## src/rtl/stopwatch_bcd_display.sv

```systemverilog
// Binary-to-BCD converter (sequential double-dabble, one bit per cycle) driving a
// multiplexed active-high 7-segment display. Define LEADING_ZERO_BLANK_EN to blank leading zeros.
module stopwatch_bcd_display #(
  parameter int unsigned DATA_WIDTH  = 16,
  parameter int unsigned DIGITS      = 5,
  parameter int unsigned REFRESH_DIV = 1000
) (
  input  logic                  clk,
  input  logic                  reset,
  input  logic [DATA_WIDTH-1:0] count,
  output logic [4*DIGITS-1:0]   bcd,
  output logic                  bcd_valid,
  output logic                  busy,
  output logic [6:0]            seg,
  output logic [DIGITS-1:0]     an
);

  localparam int unsigned BcdW  = 4 * DIGITS;
  localparam int unsigned IterW = (DATA_WIDTH > 1) ? $clog2(DATA_WIDTH) : 1;
  localparam int unsigned RefW  = (REFRESH_DIV > 1) ? $clog2(REFRESH_DIV) : 1;
  localparam int unsigned IdxW  = (DIGITS > 1) ? $clog2(DIGITS) : 1;

  localparam logic [IterW-1:0] LastIter = IterW'(DATA_WIDTH - 1);
  localparam logic [RefW-1:0]  LastRef  = RefW'(REFRESH_DIV - 1);
  localparam logic [IdxW-1:0]  LastIdx  = IdxW'(DIGITS - 1);

  typedef enum logic [0:0] {StIdle, StShift} state_t;

  state_t                state;
  logic [DATA_WIDTH-1:0] held;
  logic [DATA_WIDTH-1:0] shreg;
  logic [BcdW-1:0]       scratch;
  logic [IterW-1:0]      iter;

  logic [BcdW-1:0]       scratch_adj;
  logic [BcdW-1:0]       scratch_next;
  logic [DATA_WIDTH-1:0] shreg_next;

  logic [RefW-1:0]       refresh_cnt;
  logic [IdxW-1:0]       idx;
  logic [3:0]            nibble;
  logic                  blank;

  // One double-dabble iteration: correct each nibble, then shift the whole chain left.
  always_comb begin
    scratch_adj = scratch;
    for (int i = 0; i < int'(DIGITS); i++) begin
      if (scratch[4*i +: 4] >= 4'd5) begin
        scratch_adj[4*i +: 4] = scratch[4*i +: 4] + 4'd3;
      end
    end
    {scratch_next, shreg_next} = {scratch_adj, shreg} << 1;
  end

  always_ff @(posedge clk) begin
    if (reset) begin
      state     <= StIdle;
      held      <= '0;
      shreg     <= '0;
      scratch   <= '0;
      iter      <= '0;
      bcd       <= '0;
      bcd_valid <= 1'b0;
      busy      <= 1'b0;
    end else begin
      bcd_valid <= 1'b0;
      unique case (state)
        StIdle: begin
          if (count != held) begin
            held    <= count;
            shreg   <= count;
            scratch <= '0;
            iter    <= '0;
            busy    <= 1'b1;
            state   <= StShift;
          end
        end
        StShift: begin
          shreg   <= shreg_next;
          scratch <= scratch_next;
          iter    <= iter + IterW'(1);
          if (iter == LastIter) begin
            bcd       <= scratch_next;
            bcd_valid <= 1'b1;
            busy      <= 1'b0;
            state     <= StIdle;
          end
        end
        default: state <= StIdle;
      endcase
    end
  end

  // Display scan runs continuously regardless of conversion activity.
  always_ff @(posedge clk) begin
    if (reset) begin
      refresh_cnt <= '0;
      idx         <= '0;
    end else if (refresh_cnt == LastRef) begin
      refresh_cnt <= '0;
      idx         <= (idx == LastIdx) ? '0 : idx + IdxW'(1);
    end else begin
      refresh_cnt <= refresh_cnt + RefW'(1);
    end
  end

  always_comb begin
    an     = '0;
    nibble = '0;
    blank  = 1'b0;
    for (int i = 0; i < int'(DIGITS); i++) begin
      if (idx == IdxW'(i)) begin
        an[i]  = 1'b1;
        nibble = bcd[4*i +: 4];
      end
    end
`ifdef LEADING_ZERO_BLANK_EN
    begin
      logic upper_zero;
      upper_zero = 1'b1;
      // Walk down from the top digit; digit 0 is never blanked.
      for (int i = int'(DIGITS) - 1; i > 0; i--) begin
        upper_zero = upper_zero && (bcd[4*i +: 4] == 4'd0);
        if (idx == IdxW'(i)) begin
          blank = upper_zero;
        end
      end
    end
`else
    blank = 1'b0;
`endif
    case (nibble)
      4'd0:    seg = 7'b0111111;
      4'd1:    seg = 7'b0000110;
      4'd2:    seg = 7'b1011011;
      4'd3:    seg = 7'b1001111;
      4'd4:    seg = 7'b1100110;
      4'd5:    seg = 7'b1101101;
      4'd6:    seg = 7'b1111101;
      4'd7:    seg = 7'b0000111;
      4'd8:    seg = 7'b1111111;
      4'd9:    seg = 7'b1101111;
      default: seg = 7'b0000000;
    endcase
    if (blank) begin
      seg = 7'b0000000;
    end
  end

endmodule

```

## config.mk

```make
export PLATFORM = ihp-sg13g2
export DESIGN_NAME = stopwatch_bcd_display
export DESIGN_NICKNAME = d
export VERILOG_FILES = /design/src/rtl/stopwatch_bcd_display.sv
export SDC_FILE = /design/constraint.sdc
export NUM_CORES = 1
export LEC_CHECK = 0
export BUFFER_PORTS_ARGS = -buffer_cell sg13g2_buf_2
export CAP_MARGIN = 10
export CORE_AREA = 18 18 166 169
export CTS_CLUSTER_SIZE = 5
export DETAILED_ROUTE_END_ITERATION = 10
export DIE_AREA = 0 0 184 187
export GPL_TIMING_DRIVEN = 1
export SYNTH_ARGS = -nofsm -noshare
export SYNTH_HDL_FRONTEND = slang
export SYNTH_SLANG_ARGS = --single-unit
```

## constraint.sdc

```tcl
create_clock -name clk -period 1.05 [get_ports clk]
set_input_delay 0.0525 -clock clk [delete_from_list [all_inputs] [get_ports clk]]
set_output_delay 0.0525 -clock clk [all_outputs]
set_load 0.05 [all_outputs]
```

==> metrics, run 1 <==
vias in the first global route=4628; Setup crit start kind=flop; CTS tree=built; Lkg Pwr=665 nW; cells after synthesis=570; Die X-Extent=184 um; IO Pins=52; crit path kind=reg -> out; CTS root buf=buf_8; Max Cap Viol=0; Post-DRT Antenna Nets=0; Fmax=659 MHz; crit-path most repeated cell=buf_1; setup slack after layout=-467 ps; Final Total Pwr=0.00874 W; die area=0.0344 mm2; Final Cycle Share=144%; max_slew headroom=92.5%; delay of the slowest cell on the worst path=240 ps; max-slew violations=0; gr ovfl total=0; failing checks=fanout limit, setup timing; Tmin final=1520 ps; Tapcells=0; crit path from=idx[2]; sequential-to-total area share from yosys stat=49.9%; min-delay worst type=in -> reg; first-pass GRT wire length=28900 um; dpl hpwl=13700 um; power density over the cells=708 mW/mm2; slowest stage cell, crit path=dfrbpq_2; max-fanout violation count=1; pre-CTS setup slack=-234 ps; critical path, cell by cell=buf_2 -> nor2b_2 -> a22oi_1 -> buf_1 -> nand2b_1 -> buf_1 -> o21ai_1 -> buf_4; Worst R2R Start=held[9]; Seq pwr share=55.8%; Sw Ratio=15.5%; initial antenna violation count=0; Buffers on Ports=51; RSZ-0062 raised after global routing=yes; RR Endpoint=scratch[10]; router iterations before antenna repair=4; crit path max fanout=7; Fin. Hold Viols=0; worst vdd ir=0.00932 V; routability cong.=0.475; Core Box Area=0.0217 mm2; H-tree depth=4; placed cells=793; yosys warns=1; Rows=39; hold_ws=12.0 ps; WL per Instance=21.3 um; largest net degree at the start of global routing=17; worst skew pair latency=300 ps; Starting DRT DRC Count=319; routed vias/inst=5.34; worst-margin pin slew=187 ps; drt drc=0; vias=4520; Data required, critical path=1000 ps; Max Buffers Root-to-Sink=2; clk sinks=92; CP Capture Type=output pin; clk_skew=8.62 ps; share of post-route cells with drive strength above 1=18.1%; Area growth syn-to-layout=36.4%; Syn Area/Cell=15.9 um2; global-route usage over all layers=7.19%; Starting Density=41.6%; Die Ht=187 um; Logic pwr share=3.7%; Synth Cell Area=0.00904 mm2; CTS Buf Count=17; Non-Filler Instances=846; switching pwr=0.00135 W; Yosys reg bits=92; prevailing post-synth register cell=dfrbpq_1; final setup fails=68; Worst Path Arrival=1460 ps; outcome=finished, violations left; Int Power=0.00738 W; CP endpoint=seg[1]; post-synthesis cell type count=31; diode count=0; Worst R2R Setup Slack=-210 ps; Clk pin slew, worst setup/hold paths=30 ps; power share of the clock group=40.4%; drt total wl=18000 um; Worst R2R Path Depth=7; final net count=851
## how the worst min path moves through the flow
stage	from	to	slack, ps	cells past startpoint
6_report	count[1]	held[1]	10	4
5_1_grt	count[1]	held[1]	10	4
4_1_cts	count[1]	held[1]	3	4
3_5_place_dp	busy	busy	280	2
3_3_place_gp	busy	busy	280	2
2_1_floorplan	count[0]	held[0]	160	2
## cells in the final DEF (no fill, tap or decap), drive strengths merged, types with 21 or more instances in the layout
| master | instances |
|---|---|
| a22oi | 24 |
| buf | 229 |
| dfrbpq | 92 |
| nand2 | 57 |
| nand2b | 21 |
| nand3 | 58 |
| nor2 | 81 |
| nor2b | 29 |
| o21ai | 41 |
| tiehi | 92 |
| xor2 | 21 |
## final cells by class
cell class,instances,area (um2)
tie cells,92,668
fillers,1197,9390
clock inverters,4,21.8
flip-flops and latches,92,4540
multi-input cells,425,4190
clock buffers,28,829
inverters,3,16.3
repair buffers,202,2070
## sequential cells by signal, indices dropped and copies added (netlist names)
signal	flops
bcd	20
bcd_valid	1
busy	1
held	16
idx	3
iter	4
refresh_cnt	10
scratch	20
shreg	16
state	1
## cells in the mapped netlist, types with 3 or more instances
cell | n | area (um2)
buf_8 | 3 | 70.8
nand2_1 | 55 | 399
a22oi_1 | 24 | 260
a21o_1 | 7 | 88.9
xnor2_1 | 10 | 145
nor3_1 | 16 | 145
buf_2 | 4 | 36.3
o21ai_1 | 41 | 372
nor4_1 | 4 | 43.5
inv_1 | 3 | 16.3
or2_1 | 4 | 36.3
and2_1 | 6 | 54.4
xor2_1 | 21 | 305
nand3b_1 | 3 | 38.1
nor2b_1 | 29 | 263
nand2b_1 | 21 | 191
buf_4 | 7 | 102
nand3_1 | 58 | 526
a21oi_1 | 20 | 181
mux2_1 | 14 | 254
and4_1 | 3 | 43.5
buf_1 | 35 | 254
nor2_1 | 80 | 581
dfrbpq_1 | 92 | 4510
## power groups by stage
stage	Sequential (W)	Combinational, W	Clock [W]
after floorplan	0.00491	0.000189	0
after global placement	0.00492	0.000304	0
after CTS	0.00488	0.000318	0.00359
after detailed placement	0.00492	0.000310	0
after global routing	0.00488	0.000367	0.00373
final	0.00488	0.000327	0.00353
## routing by layer
| layer | GRT usage [%] | wire (um) | vias to the layer above |
|---|---|---|---|
| Metal4 | 0.0666 | 440 | 6 |
| Metal2 | 19.4 | 10600 | 1964 |
| Metal3 | 10.4 | 6970 | 96 |
| Metal5 | 0 | 24 | - |
| Metal1 | - | - | 2454 |
## logic make-up (layout without fill, tap and decap cells)
| group | after synthesis | in the layout | synth area share, % |
|---|---|---|---|
| xor+xnor | 31 | 31 | 4.98 |
| other cells | 1 | 92 | 0.0803 |
| mux | 14 | 14 | 2.81 |
| simple gates | 286 | 286 | 26.7 |
| compound gates | 94 | 94 | 10.3 |
| buf+inv | 52 | 237 | 5.30 |
| flops | 92 | 92 | 49.9 |
## through the flow
stage	instance area [um2]	util [%]	TNS [ps]
floorplan	9910	-	-1350
global placement	10900	50.2	-7660
detailed placement	10900	50.2	-9810
CTS	12100	55.8	-11420
global route	12300	56.8	-18270
finish	12300	56.8	-13250
## critical path: cells and delay by family (launching register included)
family          cells  cell delay (ps)
flops               1              240
simple gates        2              190
compound gates      2              240
buf+inv             4              490
## timing repair
action                                  CTS  global route
resized for setup                        47            24
endpoints found under the hold margin     1             0
setup buffers                            10            13
endpoints found under the setup margin   70            86
pin swaps                                41            22
hold buffers                              1             0
Note: power is estimated with default switching activity, not from simulation.
==> run 2, diff against run 1 <==
--- a/config.mk
+++ b/config.mk
@@ -5,13 +5,15 @@
 export SDC_FILE = /design/constraint.sdc
 export NUM_CORES = 1
 export LEC_CHECK = 0
+export ABC_CLOCK_PERIOD_IN_PS = 1050
 export BUFFER_PORTS_ARGS = -buffer_cell sg13g2_buf_2
 export CAP_MARGIN = 10
-export CORE_AREA = 18 18 166 169
+export CORE_AREA = 18 18 150 153
 export CTS_CLUSTER_SIZE = 5
 export DETAILED_ROUTE_END_ITERATION = 10
-export DIE_AREA = 0 0 184 187
+export DIE_AREA = 0 0 168 171
 export GPL_TIMING_DRIVEN = 1
+export PLACE_DENSITY = 0.77
 export SYNTH_ARGS = -nofsm -noshare
 export SYNTH_HDL_FRONTEND = slang
 export SYNTH_SLANG_ARGS = --single-unit
==> metrics, run 2 (synthesized netlist as in run 1, its figures left out) <==
die area=0.0287 mm2 (-17%); Crit path max-delay family=buffers and inverters; IO Pins=52 (unchanged); Max Buffers Root-to-Sink=2 (unchanged); Core Box Area=0.0174 mm2 (-20%); finished layout cell area=0.0126 mm2 (+2.3%); final net count=871 (+2.4%); Worst R2R Path Depth=8 (+1); CTS root buf=buf_4; Fin. Hold Viols=0 (unchanged); Final Cycle Share=147% (+2.5 points); Metal4 WL=806 um (+83%); WL per Instance=21.6 um (+1.6%); Die Ht=171 um (-8.6%); placed cells=797 (+0.50%); Top Registers=bcd (20), scratch (20); crit path from=idx[2]; largest net degree at the start of global routing=17 (unchanged); Metal3 wire length=7490 um (+7.4%); Metal2 WL=10500 um (-1.3%); routability cong.=0.496 (+4.3%); failing checks=fanout limit, setup timing; dpl hpwl=13500 um (-1.8%); clk sinks=92 (unchanged); Fmax=648 MHz (-1.7%); first-pass GRT wire length=29600 um (+2.5%); drt total wl=18700 um (+4.0%); Final Total Pwr=0.00744 W (-15%); hold path start=count[4]; dpl cell area=0.0109 mm2 (+0.18%); multi-input combinational cell area=0.00431 mm2 (+2.9%); router iterations before antenna repair=5 (+1); CTS Buf Count=17 (unchanged); Tapcells=0 (unchanged); Tmin final=1540 ps (+26.5 ps); Post-DRT Antenna Nets=0 (unchanged); final setup fails=69 (+1.5%); Clk pin slew, worst setup/hold paths=40 ps (about the same); Die X-Extent=168 um (-8.7%); critical path, cell by cell=buf_1 -> nor2b_2 -> buf_1 -> a22oi_1 -> and2_1 -> o21ai_1 -> a221oi_1 -> buf_4; most frequent cells in the layout=buf_1 (123), tiehi (92), dfrbpq_1 (74), nor2_1 (63), nand3_1 (58); crit path max fanout=6 (-1); Worst Path Arrival=1490 ps (+30 ps); delay of the slowest cell on the worst path=240 ps (about the same); global-route usage over all layers=8.86% (+1.7 points); Buffers on Ports=51 (unchanged); Non-Filler Instances=866 (+2.4%); Starting Density=51.9% (+10 points); commonest non-fill, non-tap cell in the layout=buf_1; RR Endpoint=iter[0]; gr ovfl total=0 (unchanged); crit-path most repeated cell=buf_1; share of post-route cells with drive strength above 1=22.1% (+4.0 points); FILL cells=770 (-36%); power density over the cells=590 mW/mm2 (-17%); H-tree depth=4 (unchanged); vias in the first global route=4798 (+3.7%); initial antenna violation count=0 (unchanged); RSZ-0062 raised after global routing=yes; WHS Path Cells=4 (unchanged); worst-margin pin slew=217 ps (+30.1 ps); crit path buf inv count=3 (-1); diode count=0 (unchanged); Lkg Pwr=397 nW (-40%); max-slew violations=0 (unchanged); Starting DRT DRC Count=289 (-9.4%); Worst R2R Start=held[4]; Data required, critical path=1000 ps (about the same); max-fanout violation count=1 (unchanged); Worst R2R Setup Slack=-210 ps (about the same); CTS tree=built; worst skew pair latency=340 ps (+40 ps); outcome=finished, violations left; crit path kind=reg -> out; setup slack after layout=-493 ps (-26.5 ps); Worst Hold Path EP=held[4]; Max Cap Viol=0 (unchanged); CP Capture Type=output pin; Area growth syn-to-layout=39.6%; drt drc=0 (unchanged); Setup crit start kind=flop; worst vdd ir=0.00991 V (+6.3%); vias=4779 (+5.7%); max_slew headroom=91.3% (-1.2 points); uppermost routed layer=Metal4; register area=0.00454 mm2 (about the same); slowest stage cell, crit path=dfrbpq_2; min-delay worst type=in -> reg; clk_skew=5.84 ps (-2.78 ps); Rows=35 (-10%); routed vias/inst=5.52 (+3.3%)
-- run 2: cell types whose count changed in the layout (fill, tap and decap cells not counted), moves of 5 or more --
cell,change
a21oi_1,-5
a21oi_2,+5
buf_16,-14
buf_8,+28
dlygate4sd3_1,+14
nand2_1,-6
nand2_2,+6
nor2_1,-13
nor2_2,+13
-- run 2: worst min-delay path, stage by stage --
cell	delay, ps
buf_2	70
buf_1	70
nand3_1	70
o21ai_1	70
-- run 2: timing repair --
action,CTS,global route
gates cloned,0,0
hold buffers,15,0
endpoints found under the setup margin,70,93
resized for setup,62,68
setup buffers,12,14
pin swaps,56,55
endpoints found under the hold margin,23,0
-- run 2: area by class of cell --
type                            count  share of cell area (%)
Sequential cell                    92                    36.0
Clock inverter                      4                   0.173
Timing Repair Buffer              222                    20.6
Multi-Input combinational cell    425                    34.1
Tie cell                           92                    5.29
Inverter                            3                   0.129
Clock buffer                       28                    3.74
-- run 2: per-layer routing --
layer / vias to the layer above / track usage (%)
Metal1: 2498 / -
Metal2: 2129 / 24.3
Metal3: 152 / 12.6
Metal4: 0 / 0.163
Metal5: - / 0
-- run 2: worst max path at each step --
stage,endpoint,slack [ps],cells after the start
2_1_floorplan,seg[6],-310,7
5_1_grt,seg[6],-620,8
6_report,seg[6],-490,8
4_1_cts,seg[5],-480,6
3_5_place_dp,seg[6],-190,8
3_3_place_gp,seg[5],-140,6
-- run 2: metrics by stage --
| step | hold WS, ps | util, % | setup WS [ps] | setup TNS (ps) |
|---|---|---|---|---|
| floorplan | 162 | - | -313 | -1350 |
| global placement | 234 | 62.8 | -139 | -6230 |
| detailed placement | 238 | 62.8 | -188 | -8560 |
| CTS | 11.3 | 70.3 | -483 | -12330 |
| global route | 7.23 | 72.5 | -622 | -19760 |
| finish | 32.6 | 72.5 | -493 | -12910 |
-- run 2: report_power, final --
part	total [W]	internal (W)	switching [W]
clock network	0.00219	0.00128	0.000914
registers	0.00487	0.00484	0.0000350
logic	0.000377	0.000166	0.000211
==> run 3, diff against run 2 <==
--- a/config.mk
+++ b/config.mk
@@ -8,12 +8,13 @@
 export ABC_CLOCK_PERIOD_IN_PS = 1050
 export BUFFER_PORTS_ARGS = -buffer_cell sg13g2_buf_2
 export CAP_MARGIN = 10
-export CORE_AREA = 18 18 150 153
+export CORE_AREA = 18 18 148 151
+export CTS_BUF_LIST = sg13g2_buf_4
 export CTS_CLUSTER_SIZE = 5
 export DETAILED_ROUTE_END_ITERATION = 10
-export DIE_AREA = 0 0 168 171
+export DIE_AREA = 0 0 166 169
 export GPL_TIMING_DRIVEN = 1
-export PLACE_DENSITY = 0.77
+export PLACE_DENSITY = 0.79
 export SYNTH_ARGS = -nofsm -noshare
 export SYNTH_HDL_FRONTEND = slang
 export SYNTH_SLANG_ARGS = --single-unit
==> metrics, run 3 (synthesized netlist as in run 1, its figures left out) <==
outcome=finished, violations left; failing checks=fanout limit, setup timing; Die X-Extent=166 um (-1.2%); hold_ws=15.7 ps (-16.9 ps); max-fanout violation count=1 (unchanged); CP Capture Type=output pin; Final Total Pwr=0.00668 W (-10%); critical path, cell by cell=mux2_1 -> a22oi_1 -> nand4_1 -> buf_1 -> nand3b_1 -> and4_2 -> buf_8; worst vdd ir=0.0118 V (+20%); switching pwr=0.00106 W (-8.4%); Area growth syn-to-layout=35.3%; Crit path max-delay family=simple AND/OR/NAND/NOR gates; Final Cycle Share=147% (-0.19 points); drt total wl=19500 um (+4.0%); crit path max fanout=7 (+1); commonest non-fill, non-tap cell in the layout=buf_1; IO Pins=52 (unchanged); final setup fails=71 (+2.9%); Int Power=0.00561 W (-11%); dpl hpwl=13700 um (+1.8%); largest net degree at the start of global routing=17 (unchanged); Max Buffers Root-to-Sink=2 (unchanged); Seq pwr share=72.8% (+7.3 points); Data required, critical path=1000 ps (about the same); gr ovfl total=0 (unchanged); CTS Buf Count=17 (unchanged); Setup crit start kind=flop; max-slew violations=0 (unchanged); drt drc=0 (unchanged); worst skew pair latency=300 ps (-40 ps); Max Cap Viol=0 (unchanged); CTS tree=built; power share of the clock group=21.7% (-7.8 points); Buffers on Ports=51 (unchanged); CTS root buf=buf_4; global-route usage over all layers=8.98% (+0.12 points); Sw Ratio=15.9% (+0.33 points); first-pass GRT wire length=29600 um (about the same); slowest stage cell, crit path=dfrbpq_2; Worst Path Arrival=1490 ps (about the same); WHS Path Cells=4 (unchanged); Fmax=649 MHz (+0.13%); power density over the cells=546 mW/mm2 (-7.4%); Starting DRT DRC Count=255 (-12%); Core Box Area=0.0167 mm2 (-4.3%); Clk pin slew, worst setup/hold paths=60 ps (+20 ps); final net count=860 (-1.3%); Tapcells=0 (unchanged); min-delay worst type=in -> reg; Crit path depth=7 (-1); diode count=0 (unchanged); setup_tns=-14030 ps (-1130 ps); delay of the slowest cell on the worst path=250 ps (about the same); Worst R2R Path Depth=7 (-1); Fin. Hold Viols=0 (unchanged); vias=4811 (+0.67%); share of post-route cells with drive strength above 1=23.2% (+1.1 points); Post-DRT Antenna Nets=0 (unchanged); Rows=34 (-2.9%); vias in the first global route=4652 (-3.0%); most frequent cells in the layout=buf_1 (105), tiehi (92), dfrbpq_1 (70), nor2_1 (59), nand3_1 (58); worst-margin pin slew=205 ps (-12.6 ps); die area=0.0281 mm2 (-2.3%); Top Registers=bcd (20), scratch (20); max_slew headroom=91.8% (+0.50 points); routability cong.=0.514 (+3.6%); router iterations before antenna repair=4 (-1); crit path buf inv count=2 (-1); Die Ht=169 um (-1.2%); crit path kind=reg -> out; Starting Density=54.3% (+2.3 points); initial antenna violation count=0 (unchanged); Logic pwr share=5.4% (+0.3 points); clk sinks=92 (unchanged); RSZ-0062 raised after global routing=yes; H-tree depth=4 (unchanged); WL per Instance=22.8 um (+5.3%); clk_skew=10.6 ps (+4.80 ps); routed vias/inst=5.63 (+2.0%); Tmin final=1540 ps (-2.04 ps); final core occ=73.4% (+0.89 points); Lkg Pwr=373 nW (-6.1%); setup slack after layout=-491 ps (+2.04 ps)
-- run 3: cell count changes in the layout (fill, tap and decap cells not counted), moves of 6 or more --
cell and change:
buf_1 -18, buf_4 +24, buf_8 -24, dlygate4sd3_1 -6, inv_1 +11
-- run 3: metal layers --
| layer | GRT usage (%) | up-vias | wire (um) | part of all wire, % |
|---|---|---|---|---|
| Metal5 | 0 | - | 23 | 0.12 |
| Metal4 | 0.460 | 2 | 1040 | 5.4 |
| Metal3 | 12.4 | 175 | 7320 | 38 |
| Metal2 | 24.8 | 2159 | 11100 | 57 |
| Metal1 | - | 2475 | - | - |
-- run 3: power by group through the flow --
stage / Clock, W / Sequential (W) / Combinational, W
global placement: 0 / 0.00492 / 0.000300
CTS: 0.00147 / 0.00486 / 0.000333
global route: 0.00164 / 0.00486 / 0.000401
finish: 0.00145 / 0.00486 / 0.000363
detailed placement: 0 / 0.00492 / 0.000310
floorplan: 0 / 0.00491 / 0.000189
-- run 3: worst reg2reg max path: stages, from the launching register on --
cell	delay [ps]
dfrbpq_2	200
xor2_1	100
nor4_2	190
and4_2	300
buf_8	120
nor2_2	60
buf_8	110
o21ai_1	80
-- run 3: final timing paths --
kind / startpoint / to / slack (ps)
hold reg to reg: busy / busy / 310
hold / removal: count[6] / held[6] / 20
setup / recovery: idx[2] / seg[3] / -490
setup reg to reg: held[9] / held[8] / -230
-- run 3: what timing repair did --
item | CTS | global route
setup endpoints to repair | 84 | 95
setup buffers | 11 | 20
pin swaps | 62 | 47
endpoints found under the hold margin | 6 | 3
hold buffers | 6 | 3
gates resized for setup | 61 | 64
-- run 3: layout make-up --
| type | instances | area, um2 |
|---|---|---|
| clock buffer | 17 | 247 |
| clock inverter | 15 | 81.6 |
| fill | 685 | 4430 |
| inverter | 3 | 16.3 |
| multi-input combinational | 425 | 4310 |
| timing repair buffer | 211 | 2360 |
| sequential | 92 | 4550 |
| tie | 92 | 668 |
-- run 3: metrics by stage --
step | instance area [um2] | setup WS, ps | cells
floorplan | 9910 | -313 | 661
CTS | 11700 | -450 | 834
finish | 12200 | -491 | 855
global placement | 10800 | -173 | 786
detailed placement | 10800 | -217 | 786
global route | 12200 | -607 | 855
